$ cat src/rtl/divider_nr_param_pkg.sv
// ============================================================================
// Module : divider_pkg
// Shared state encoding and sizing helper for the non-restoring divider.
// Rev    : 1.0
// ============================================================================
`default_nettype none

package divider_pkg;

    typedef enum logic [1:0] {
        IDLE = 2'd0,
        CALC = 2'd1,
        CORR = 2'd2,
        DONE = 2'd3
    } state_t;

    function automatic int cnt_width(input int width);
        return $clog2(width + 1);
    endfunction

endpackage

`default_nettype wire

$ cat src/rtl/divider_nr_param_if.sv
// ============================================================================
// Module : divider_nr_param_if
// Packed request/acknowledge bus between a divider client and the divider.
// Rev    : 1.0
// ============================================================================
`default_nettype none

interface divider_nr_param_if #(
    parameter int WIDTH = 8
) ();

    logic                 req;
    logic                 signed_mode;
    logic [2*WIDTH-1:0]   values;
    logic                 ack;
    logic                 busy;
    logic [2*WIDTH-1:0]   result;
    logic                 div_by_zero;
    logic                 overflow;

    modport master (
        output req, signed_mode, values,
        input  ack, busy, result, div_by_zero, overflow
    );

    modport slave (
        input  req, signed_mode, values,
        output ack, busy, result, div_by_zero, overflow
    );

endinterface

`default_nettype wire

$ cat src/rtl/divider_nr_param_step.sv
// ============================================================================
// Module : nr_div_step
// One combinational non-restoring iteration on a WIDTH+1 bit partial remainder.
// Rev    : 1.0
// ============================================================================
`default_nettype none

module nr_div_step #(
    parameter int WIDTH = 8
) (
    input  wire logic [WIDTH:0]   rem_in,
    input  wire logic             dividend_bit,
    input  wire logic [WIDTH-1:0] divisor,
    output logic      [WIDTH:0]   rem_out,
    output logic                  quot_bit
);

    logic [WIDTH:0] shifted;

    // Modular WIDTH+1 arithmetic is enough: the true result always fits in [-D, D).
    always_comb begin
        shifted = {rem_in[WIDTH-1:0], dividend_bit};
        if (rem_in[WIDTH] == 1'b0) begin
            rem_out = shifted - {1'b0, divisor};
        end else begin
            rem_out = shifted + {1'b0, divisor};
        end
        quot_bit = ~rem_out[WIDTH];
    end

endmodule

`default_nettype wire

$ cat src/rtl/divider_nr_param.sv
// ============================================================================
// Module : divider_nr_param
// Iterative non-restoring divider, one quotient bit per clock, signed/unsigned.
// Rev    : 1.0
// ============================================================================
`default_nettype none

module divider_nr_param
    import divider_pkg::*;
#(
    parameter int WIDTH = 8
) (
    input  wire logic          clk,
    input  wire logic          reset,
    divider_nr_param_if.slave  bus
);

    localparam int             CW   = cnt_width(WIDTH);
    localparam logic [CW-1:0]  LAST = CW'(WIDTH - 1);
    localparam logic [WIDTH-1:0] MOST_NEG = {1'b1, {(WIDTH-1){1'b0}}};

    state_t             state, state_next;
    logic [WIDTH:0]     rem;
    logic [WIDTH-1:0]   quo;
    logic [WIDTH-1:0]   dsr;
    logic [CW-1:0]      count;
    logic               smode, sign_q, sign_r, dz_pend, ov_pend;
    logic               ack_reg, busy_reg, dz_reg, ov_reg;
    logic [2*WIDTH-1:0] result_reg;

    logic [WIDTH-1:0]   dividend, divisor, mag_dividend, mag_divisor;
    logic [WIDTH:0]     step_rem, rem_fix, rem_fin;
    logic               step_bit;
    logic [WIDTH-1:0]   quo_fin;

    assign dividend     = bus.values[2*WIDTH-1:WIDTH];
    assign divisor      = bus.values[WIDTH-1:0];
    assign mag_dividend = (bus.signed_mode && dividend[WIDTH-1]) ? -dividend : dividend;
    assign mag_divisor  = (bus.signed_mode && divisor[WIDTH-1])  ? -divisor  : divisor;

    nr_div_step #(.WIDTH(WIDTH)) u_step (
        .rem_in       (rem),
        .dividend_bit (quo[WIDTH-1]),
        .divisor      (dsr),
        .rem_out      (step_rem),
        .quot_bit     (step_bit)
    );

    assign rem_fix = rem[WIDTH] ? (rem + {1'b0, dsr}) : rem;
    assign quo_fin = (smode && sign_q) ? -quo : quo;
    assign rem_fin = (smode && sign_r && (rem_fix != '0)) ? -rem_fix : rem_fix;

    always_comb begin
        state_next = state;
        case (state)
            IDLE: if (bus.req) state_next = (divisor == '0) ? DONE : CALC;
            CALC: if (count == LAST) state_next = CORR;
            CORR: state_next = DONE;
            DONE: state_next = IDLE;
            default: state_next = IDLE;
        endcase
    end

    always_ff @(posedge clk or posedge reset) begin
        if (reset) state <= IDLE;
        else       state <= state_next;
    end

    // quo doubles as the dividend shift register while quotient bits enter at the LSB.
    always_ff @(posedge clk or posedge reset) begin
        if (reset) begin
            rem        <= '0;
            quo        <= '0;
            dsr        <= '0;
            count      <= '0;
            smode      <= 1'b0;
            sign_q     <= 1'b0;
            sign_r     <= 1'b0;
            dz_pend    <= 1'b0;
            ov_pend    <= 1'b0;
            ack_reg    <= 1'b0;
            busy_reg   <= 1'b0;
            dz_reg     <= 1'b0;
            ov_reg     <= 1'b0;
            result_reg <= '0;
        end else begin
            ack_reg <= 1'b0;
            case (state)
                IDLE: begin
                    busy_reg <= bus.req;
                    if (bus.req) begin
                        smode   <= bus.signed_mode;
                        sign_q  <= dividend[WIDTH-1] ^ divisor[WIDTH-1];
                        sign_r  <= dividend[WIDTH-1];
                        dsr     <= mag_divisor;
                        count   <= '0;
                        if (divisor == '0) begin
                            quo     <= '1;
                            rem     <= {1'b0, dividend};
                            dz_pend <= 1'b1;
                            ov_pend <= 1'b0;
                        end else begin
                            quo     <= mag_dividend;
                            rem     <= '0;
                            dz_pend <= 1'b0;
                            ov_pend <= bus.signed_mode && (dividend == MOST_NEG)
                                       && (divisor == '1);
                        end
                    end
                end
                CALC: begin
                    rem   <= step_rem;
                    quo   <= {quo[WIDTH-2:0], step_bit};
                    count <= count + 1'b1;
                end
                CORR: begin
                    rem <= rem_fin;
                    quo <= quo_fin;
                end
                DONE: begin
                    ack_reg    <= 1'b1;
                    result_reg <= {quo, rem[WIDTH-1:0]};
                    dz_reg     <= dz_pend;
                    ov_reg     <= ov_pend;
                end
                default: ;
            endcase
        end
    end

    assign bus.ack         = ack_reg;
    assign bus.busy        = busy_reg;
    assign bus.result      = result_reg;
    assign bus.div_by_zero = dz_reg;
    assign bus.overflow    = ov_reg;

endmodule

`default_nettype wire

$ cat src/flat_wrapper.sv
// flat-port wrapper written by rule: the top's interface ports become plain ports
module divider_nr_param_flat import divider_pkg::*;
#(
    parameter int WIDTH = 8
)
  (clk, reset, bus_req, bus_signed_mode, bus_values, bus_ack, bus_busy, bus_result, bus_div_by_zero, bus_overflow);
  divider_nr_param_if #(.WIDTH(WIDTH)) bus_i ();
  input  wire logic clk;
  input  wire logic reset;
  input wire logic [$bits(bus_i.req)-1:0] bus_req;
  input wire logic [$bits(bus_i.signed_mode)-1:0] bus_signed_mode;
  input wire logic [$bits(bus_i.values)-1:0] bus_values;
  output wire logic [$bits(bus_i.ack)-1:0] bus_ack;
  output wire logic [$bits(bus_i.busy)-1:0] bus_busy;
  output wire logic [$bits(bus_i.result)-1:0] bus_result;
  output wire logic [$bits(bus_i.div_by_zero)-1:0] bus_div_by_zero;
  output wire logic [$bits(bus_i.overflow)-1:0] bus_overflow;
  assign bus_i.req = bus_req;
  assign bus_i.signed_mode = bus_signed_mode;
  assign bus_i.values = bus_values;
  assign bus_ack = bus_i.ack;
  assign bus_busy = bus_i.busy;
  assign bus_result = bus_i.result;
  assign bus_div_by_zero = bus_i.div_by_zero;
  assign bus_overflow = bus_i.overflow;
  divider_nr_param #(.WIDTH(WIDTH)) u_core (.clk(clk), .reset(reset), .bus(bus_i));
endmodule
$ cat config.mk
export PLATFORM = ihp-sg13g2
export DESIGN_NAME = divider_nr_param_flat
export DESIGN_NICKNAME = d
export VERILOG_FILES = /design/src/rtl/divider_nr_param_pkg.sv /design/src/rtl/divider_nr_param_if.sv /design/src/rtl/divider_nr_param_step.sv /design/src/rtl/divider_nr_param.sv /design/src/flat_wrapper.sv
export SDC_FILE = /design/constraint.sdc
export NUM_CORES = 1
export LEC_CHECK = 0
export BUFFER_PORTS_ARGS = -buffer_cell sg13g2_buf_2
export CAP_MARGIN = 20
export CORE_MARGIN = 25
export CORE_UTILIZATION = 40
export CTS_BUF_LIST = sg13g2_buf_4 sg13g2_buf_8
export CTS_CLUSTER_DIAMETER = 200
export CTS_CLUSTER_SIZE = 8
export DETAILED_ROUTE_END_ITERATION = 6
export PLACE_DENSITY = 0.63
export SLEW_MARGIN = 20
export SYNTH_ARGS = -nofsm -noshare
export SYNTH_HDL_FRONTEND = slang
export SYNTH_SLANG_ARGS = --single-unit
$ cat constraint.sdc
create_clock -name clk -period 1.76 [get_ports clk]
set_input_delay 0.176 -clock clk [delete_from_list [all_inputs] [get_ports clk]]
set_output_delay 0.176 -clock clk [all_outputs]
set_load 0.05 [all_outputs]
==> results of run 1 <==
per-layer routing:
layer   vias to the layer above  GRT usage
Metal1                     2310          -
Metal2                     2019      0.180
Metal3                      186      0.101
Metal4                        0   0.000856
Metal5                        -          0
final cells by class:
cell class	instances	share of cell area
multi-input cells	446	0.500
flip-flops and latches	56	0.302
repair buffers	169	0.154
clock buffers	9	0.0233
inverters	30	0.0183
clock inverters	6	0.00358
worst paths after layout:
path,cells past startpoint,endpoint,slack [ps]
worst max-delay path,14,u_core.rem[8],-200
max in group asynchronous,4,u_core.rem[6],1000
worst min-delay path,3,u_core.dsr[6],230
worst max register to register,14,u_core.rem[8],-200
worst min register to register,2,u_core.bus.result[3],280
min in group asynchronous,2,u_core.count[3],370
metrics by stage:
stage	setup WS, ps	hold WS, ps	util
4_1_cts	-175	218	0.460
6_report	-204	229	0.462
5_1_grt	-335	224	0.462
2_1_floorplan	-77.8	262	-
3_5_place_dp	-221	275	0.441
3_3_place_gp	-77.8	271	0.441
synthesized netlist by cell type, drive strengths merged, types with 6 or more instances:
library cell,n,area (µm²)
o21ai,75,680
nand2,64,472
nor2,57,414
dfrbpq,56,2740
buf,43,621
a21oi,37,336
inv,30,167
xnor2,30,435
a22oi,20,217
nand3,20,181
mux2,18,332
nor3,16,152
nand4,14,152
a21o,13,165
and2,13,118
nand2b,13,118
xor2,12,174
a221oi,9,131
or2,7,65.3
nor4,6,65.3
or3,6,78.0
logic make-up after synthesis:
kind of cell / count (synthesis)
simple gates: 232
compound gates: 154
buf+inv: 73
flops: 56
xor+xnor: 42
mux: 18
worst max-delay path: stages, from the launching register on:
cell	delay [ps]
dfrbpq_2	220
buf_1	140
nor4_2	70
buf_2	110
buf_1	70
o21ai_1	100
a21oi_1	100
o21ai_1	100
o21ai_1	90
buf_1	110
nor4_2	170
a221oi_1	140
or3_2	200
o21ai_1	120
nand4_1	100
timing repair:
item,in CTS,in global routing
resized for setup,9,10
endpoints found under the setup margin,5,7
endpoints found under the hold margin,0,0
setup buffers,11,6
pin swaps,18,24
report_power, final:
part	total (µW)	internal (µW)	switching (µW)
Clock	717	388	329
Combinational	4660	2020	2630
Sequential	2940	2570	375
Total	8320	4980	3340
==> flow_metrics.tcl, run 1 <==
set metrics [dict create \
    status "complete, but fails checks" \
    violations "negative setup slack" \
    timing.final.ws_setup_ps -204 \
    worst-path-max-fanout 7 \
    drc 0 \
    syn_area_um2 8020 \
    n_fill_cell 1232 \
    cts_tree "done" \
    clock-root-buffer "buf_8" \
    place_congestion 0.481 \
    end_kind "flop" \
    maxSlewViolCount 0 \
    final_cells 716 \
    dp.cells 689 \
    start_util 0.406 \
    min_path_type "in -> reg" \
    synth-seq-area-share 0.342 \
    maxSlewHeadroom 0.885 \
    wl_mm 18.3 \
    syn_avg_cell_area_um2 13.9 \
    total_power_uw 8320 \
    max_freq_ghz 0.509 \
    period_share 1.12 \
    cts_made_buffers 9 \
    h-tree-depth 3 \
    io_buffers 39 \
    dieArea_um2 36700 \
    ioPinCount 40 \
    synth.distinct_cells 35 \
    muxShareOfSynthArea 0.0414 \
    mostFrequentLayoutCells "buf_1, o21ai_1, nand2_1" \
    wl_metal3_mm 7.52 \
    finalHoldViolations 0 \
    highest_layer "Metal4" \
    diodes 0 \
    multi_input_area_um2 4550 \
    cp-startpoint "u_core.dsr[1]" \
    drive_gt1_frac 0.131 \
    min_period_ps 1960 \
    syn_inst 575 \
    largest_reg_flops 16 \
    cap_violations 0 \
    mostFrequentLayoutCell "buf_1" \
    fin_area_um2 9120 \
    gr-usage-all-layers 0.0682 \
    synthSimpleGateAreaFrac 0.251 \
    power.density_nw_per_um2 912 \
    rsz0062_at_grt "true" \
    num_tap_cells 0 \
    die_x_um 192 \
    clock-sinks 56 \
    clockBufferDepth 2 \
    drv_fanout 0 \
    synthFlopType "dfrbpq_1" \
    finClkSkew_ps 6.83 \
    worstMarginPinSlew_ps 289 \
    coreArea_um2 19700 \
    yosys.area_share.xor_xnor 0.0761 \
    critPathRequiredTime_ps 1810 \
    vias 4515 \
    vias_per_cell 6.31 \
    clock_latency_ps 180 \
    tns_ps -781 \
    antenna_left 0 \
    synth-seq-cells 56 \
    synth_fp_nets 595 \
    die_y_um 192 \
    path_clk_slew_ps 30 \
    layout.nets 732 \
    drtPass1Iterations 4 \
    synth_compound_area_frac 0.191 \
    grt-ovfl-total 0 \
    grt_pass1_wl_mm 28.9 \
    antenna_found_initial 0 \
    crit_type "reg -> reg" \
    timing.rr.start "u_core.dsr[1]" \
    metal2Wirelength_mm 9.43 \
    grt_max_degree 9 \
    hold_buffers 0 \
    area_growth_pct 13.7 \
    vdd_drop_max_v 0.0416 \
    worstHoldStart "bus_values[6]" \
    wl_metal4_mm 1.36 \
    register_area_um2 2750 \
    synth_comb_area_leader "simple AND/OR/NAND/NOR gates" \
    p_leak_uw 0.705 \
    ys_warn_count 1 \
    cp_data_arrival_time_ps 2010 \
    wire_per_inst_um 25.6 \
    crit_path_start_kind "flop" \
    grt_pass1_vias 4376 \
    drtIter0Drc 371 \
    hpwlAfterDp_mm 14.7 \
    std_cell_rows 37 \
    place_area_um2 8700 \
    setup_viol 5 \
]
No activity file was read; power rests on OpenSTA's default activity.
==> inputs of run 2 (changes only) <==
==> constraint.sdc (replaced) <==
create_clock -name clk -period 1.8 [get_ports clk]
set_input_delay 0.18 -clock clk [delete_from_list [all_inputs] [get_ports clk]]
set_output_delay 0.18 -clock clk [all_outputs]
set_load 0.05 [all_outputs]
==> run 2 against run 1 <==
  * The run still ends with negative setup slack unresolved
  * First-iteration DRC count is 15% lower
  * Non-clock buffer count is 13 lower
  * Worst setup slack better by 36 ps
  * Register-to-register slack better by 40 ps
  * Fmax is 0.20% lower
  * Hold slack better by 5.3 ps
  * Die area stayed put
  * Combinational power is 4.5% lower
  * Clock power hardly changed
  * Count of clock-buffer cells in the layout stayed put
  * Routed wire length is 1.2% lower
  * Core utilization is 0.80 points lower
  * Critical path type unchanged
  * Critical endpoint unchanged
==> flow_metrics.tcl, run 2 (synthesis results as in run 1) <==
set metrics [dict create \
    setup_viol 5 \
    grt_max_degree 9 \
    antenna_found_initial 0 \
    finClkSkew_ps 5.47 \
    clockBufferDepth 2 \
    layout.nets 719 \
    violations "negative setup slack" \
    mostFrequentLayoutCells "buf_1, o21ai_1, nand2_1" \
    r2r_cells 14 \
    antenna_left 0 \
    drtPass1Iterations 4 \
    die_y_um 192 \
    drv_fanout 0 \
    wire_per_inst_um 25.7 \
    vdd_drop_max_v 0.0167 \
    rr_endpoint "u_core.rem[8]" \
    drive_gt1_frac 0.121 \
    place_area_um2 8560 \
    timing.final.ws_setup_ps -168 \
    p_leak_uw 0.710 \
    worst-path-max-fanout 7 \
    cts_made_buffers 9 \
    clock-root-buffer "buf_8" \
    diodes 0 \
    gr-usage-all-layers 0.0678 \
    min_period_ps 1970 \
    std_cell_rows 37 \
    grt_pass1_vias 4488 \
    wl_metal3_mm 7.75 \
    maxSlewViolCount 0 \
    worstHoldStart "bus_values[3]" \
    place_congestion 0.479 \
    cp_data_arrival_time_ps 2020 \
    power.density_nw_per_um2 896 \
    num_tap_cells 0 \
    tns_ps -570 \
    vias 4484 \
    finalHoldViolations 0 \
    timing.rr.start "u_core.dsr[1]" \
    end_kind "flop" \
    wl_mm 18.1 \
    cts_tree "done" \
    metal2Wirelength_mm 9.72 \
    hpwlAfterDp_mm 14.4 \
    path_clk_slew_ps 30 \
    reg2reg_slack_ps -170 \
    grt-ovfl-total 0 \
    max_freq_ghz 0.508 \
    min_to "u_core.dsr[3]" \
    wl_metal4_um 574 \
    period_share 1.09 \
    ioPinCount 40 \
    hold_buffers 0 \
    fin_area_um2 8960 \
    start_util 0.406 \
    hold_depth 3 \
    clock-sinks 56 \
    drtIter0Drc 316 \
    vias_per_cell 6.38 \
    mostFrequentLayoutCell "buf_1" \
    drc 0 \
    die_x_um 192 \
    min_path_type "in -> reg" \
    rsz0062_at_grt "true" \
    clock_latency_ps 180 \
    coreArea_um2 19700 \
    cap_violations 0 \
    status "complete, but fails checks" \
    grt_pass1_wl_mm 28.9 \
    crit_path_start_kind "flop" \
    io_buffers 39 \
    largest_reg_flops 16 \
    crit_type "reg -> reg" \
    critPathRequiredTime_ps 1850 \
    maxSlewHeadroom 0.887 \
    dieArea_um2 36700 \
    h-tree-depth 3 \
    worstMarginPinSlew_ps 284 \
    area_growth_pct 11.8 \
]
## run 2: metrics by stage
step / utilization / worst slack, ps / cells / hold WS, ps / total power [µW]
global route: 0.454 / -285 / 703 / 224 / 8600
detailed placement: 0.434 / -116 / 676 / 277 / 7100
floorplan: - / -37.8 / 575 / 262 / 6230
finish: 0.454 / -168 / 703 / 234 / 8030
CTS: 0.452 / -100 / 700 / 221 / 7950
global placement: 0.434 / -86.2 / 676 / 271 / 7000
## run 2: worst max-delay path, stage by stage, from the launching register on
cell and delay [ps]:
dfrbpq_2 220, buf_1 90, a22oi_1 110, o21ai_1 200, nand4_1 200, nand3_1 100
buf_1 90, mux2_2 180, xor2_1 120, buf_2 120, buf_1 70, nand4_1 40
a21oi_1 70, o21ai_1 110, nand4_1 120
## run 2: per-layer routing
metal	global-route usage	up-vias	share of wire
Metal2	0.173	2082	0.54
Metal1	-	2286	-
Metal3	0.105	110	0.43
Metal4	0.000367	6	0.032
Metal5	0	-	0.0027
## run 2: what timing repair did
action	CTS	global route
setup buffers	9	4
resized for setup	10	4
endpoints found under the setup margin	4	5
pin swaps	18	22
## run 2: power by group
part | switching [µW] | internal [µW]
sequential | 353 | 2510
combinational | 2580 | 1870
clock | 334 | 379
## run 2: final cells by class
cell class                      instances  area (µm²)
Sequential cell                        56        2750
Inverter                               30         167
Clock buffer                            9         212
Timing Repair Buffer                  156        1260
Fill cell                            1233       10800
Multi-Input combinational cell        446        4530
Clock inverter                          6        32.7
## run 2: worst max-delay path by stage
stage / start / endpoint / cells past startpoint
floorplan: u_core.dsr[0] / u_core.rem[8] / 12
global route: u_core.dsr[1] / u_core.rem[7] / 12
CTS: u_core.rem[8] / u_core.rem[8] / 10
finish: u_core.dsr[1] / u_core.rem[8] / 14
global placement: u_core.rem[8] / u_core.rem[8] / 10
detailed placement: u_core.rem[8] / u_core.rem[8] / 10
==> inputs of run 3 (changes only) <==
--- a/config.mk
+++ b/config.mk
@@ -7,13 +7,15 @@
 export LEC_CHECK = 0
 export BUFFER_PORTS_ARGS = -buffer_cell sg13g2_buf_2
 export CAP_MARGIN = 20
+export CELL_PAD_IN_SITES_DETAIL_PLACEMENT = 0
+export CELL_PAD_IN_SITES_GLOBAL_PLACEMENT = 1
 export CORE_MARGIN = 25
 export CORE_UTILIZATION = 40
 export CTS_BUF_LIST = sg13g2_buf_4 sg13g2_buf_8
 export CTS_CLUSTER_DIAMETER = 200
 export CTS_CLUSTER_SIZE = 8
 export DETAILED_ROUTE_END_ITERATION = 6
-export PLACE_DENSITY = 0.63
+export PLACE_DENSITY = 0.76
 export SLEW_MARGIN = 20
 export SYNTH_ARGS = -nofsm -noshare
 export SYNTH_HDL_FRONTEND = slang
==> run 3 against run 2 <==
  * The flow still finishes with violations (negative setup slack)
  * Highest routed layer is now Metal4
  * Die area did not move
  * Fmax fell by 2.7%
  * Routed wire length rose by 4.2%
  * Core utilization rose by 1.5 points
  * Worst setup slack got worse by 56 ps
  * Total power rose by 3.1%
==> flow_metrics.tcl, run 3 (synthesis results as in run 1) <==
set metrics [dict create \
    gr-usage-all-layers 0.0705 \
    fin_area_um2 9260 \
    antenna_left 0 \
    maxSlewHeadroom 0.884 \
    maxSlewViolCount 0 \
    grt_pass1_vias 4652 \
    grt-ovfl-total 0 \
    finClkSkew_ps 7.27 \
    metal3_usage 0.108 \
    clock-root-buffer "buf_8" \
    place_area_um2 8670 \
    grt_max_degree 9 \
    vias 4598 \
    crit_chain "buf_8 -> buf_8 -> a22oi_1 -> buf_1 -> o21ai_1 -> nand4_1 -> buf_1 -> a21o_1 -> nand4_1 -> buf_2 -> nor3_2 -> buf_2 -> a21oi_2 -> xor2_1 -> o21ai_1 -> mux2_1" \
    drv_fanout 0 \
    antenna_found_initial 0 \
    drtPass1Iterations 5 \
    hpwlAfterDp_mm 14.9 \
    period_share 1.12 \
    die_x_um 192 \
    crit_path_start_kind "flop" \
    worstMarginPinSlew_ps 291 \
    crit_type "reg -> reg" \
    drtIter0Drc 274 \
    wire_per_inst_um 25.7 \
    critPathBufInv 6 \
    post-place-ws_ps -176 \
    finalHoldViolations 0 \
    rsz0062_at_grt "true" \
    dieArea_um2 36700 \
    path_clk_slew_ps 30 \
    use_metal2 0.180 \
    total_power_uw 8280 \
    max_stage_delay_ps 200 \
    critPathSlowestCell "dfrbpq_2" \
    cp_data_arrival_time_ps 2080 \
    vias_per_cell 6.26 \
    grt_pass1_wl_mm 30.2 \
    clock-sinks 56 \
    p_switching_uw 3340 \
    pwr-share-comb 0.568 \
    busiest_layer "Metal2" \
    num_tap_cells 0 \
    wl_metal4_um 769 \
    p_leak_uw 0.702 \
    p_seq_frac 0.347 \
    wl_mm 18.8 \
    diodes 0 \
    min_path_type "in -> reg" \
    worst-path-max-fanout 4 \
    cp_top_family "buffers and inverters" \
    p_int_uw 4930 \
    end_kind "flop" \
    max_freq_ghz 0.494 \
    vdd_drop_max_v 0.0168 \
    power_frac_clock 0.085 \
    sw_frac_of_total 0.404 \
    timing.final.ws_setup_ps -224 \
    power.density_nw_per_um2 894 \
    clockBufferDepth 2 \
    mostFrequentLayoutCell "buf_1" \
    io_buffers 39 \
    critPathRequiredTime_ps 1860 \
    hold_buffers 0 \
    largest_reg_flops 16 \
    coreArea_um2 19700 \
    grt_util_metal4 0.00220 \
    cts_made_buffers 9 \
    clock_latency_ps 180 \
    min_period_ps 2020 \
    cts_tree "done" \
    die_y_um 192 \
    h-tree-depth 3 \
    ioPinCount 40 \
    wl_metal3_mm 7.94 \
    place_congestion 0.484 \
    setup_viol 6 \
    drc 0 \
    start_util 0.406 \
    std_cell_rows 37 \
    metal2Wirelength_mm 10.1 \
    status "complete, but fails checks" \
    layout.nets 750 \
    cap_violations 0 \
    violations "negative setup slack" \
    drive_gt1_frac 0.125 \
    area_growth_pct 15.6 \
    mostFrequentLayoutCells "buf_1, o21ai_1, nand2_1" \
]
## run 3: changes by cell type in the layout (fill, tap and decap cells not counted), sizes merged
| cell | delta |
|---|---|
| buf | +31 |
## run 3: layout make-up
| class | instances | area [µm²] |
|---|---|---|
| Multi-Input combinational cell | 446 | 4550 |
| Clock buffer | 9 | 212 |
| Fill cell | 1201 | 10500 |
| Timing Repair Buffer | 187 | 1550 |
| Clock inverter | 6 | 32.7 |
| Inverter | 30 | 167 |
| Sequential cell | 56 | 2750 |
## run 3: power groups by stage
stage	Combinational (µW)	Clock, µW	Sequential [µW]
2_1_floorplan	3230	0	3000
3_3_place_gp	4210	0	2860
3_5_place_dp	4310	0	2890
4_1_cts	4540	722	2870
5_1_grt	5200	779	2930
6_report	4700	706	2870
## run 3: per-layer routing
layer	up-vias	part of all wire
Metal4	0	0.041
Metal3	143	0.42
Metal1	2353	-
Metal2	2102	0.54
Metal5	-	0
## run 3: metrics by stage
step	hold WS, ps	utilization	TNS (ps)	cells
final	237	0.469	-1240	734
after global routing	233	0.469	-2120	734
after CTS	227	0.466	-717	733
after detailed placement	276	0.440	-600	687
after global placement	274	0.440	-321	687
after floorplan	262	-	-37.8	575
## run 3: timing repair
item                                    CTS  global route
pin swaps                                21            26
hold endpoints to repair                  0             0
setup buffers                            31            10
endpoints found under the setup margin    5             7
gates resized for setup                   8            12
## run 3: worst register-to-register path, delay by kind of cell, from the launching register on
kind	cells	stage delay, ps
mux	1	110
xor+xnor	1	120
simple gates	3	340
compound gates	5	540
buf+inv	6	600
flops	1	200
## run 3: final timing paths
| check | depth (start not counted) | startpoint | slack, ps | to |
|---|---|---|---|---|
| min in group asynchronous | 2 | reset | 350 | u_core.bus.result[13] |
| worst min register to register | 2 | u_core.bus.result[0] | 280 | u_core.bus.result[0] |
| worst min-delay path | 3 | bus_values[15] | 240 | u_core.sign_r |
| max in group asynchronous | 4 | reset | 1000 | u_core.rem[6] |
| worst max-delay path | 16 | u_core.dsr[1] | -220 | u_core.rem[6] |
| worst max register to register | 16 | u_core.dsr[1] | -220 | u_core.rem[6] |
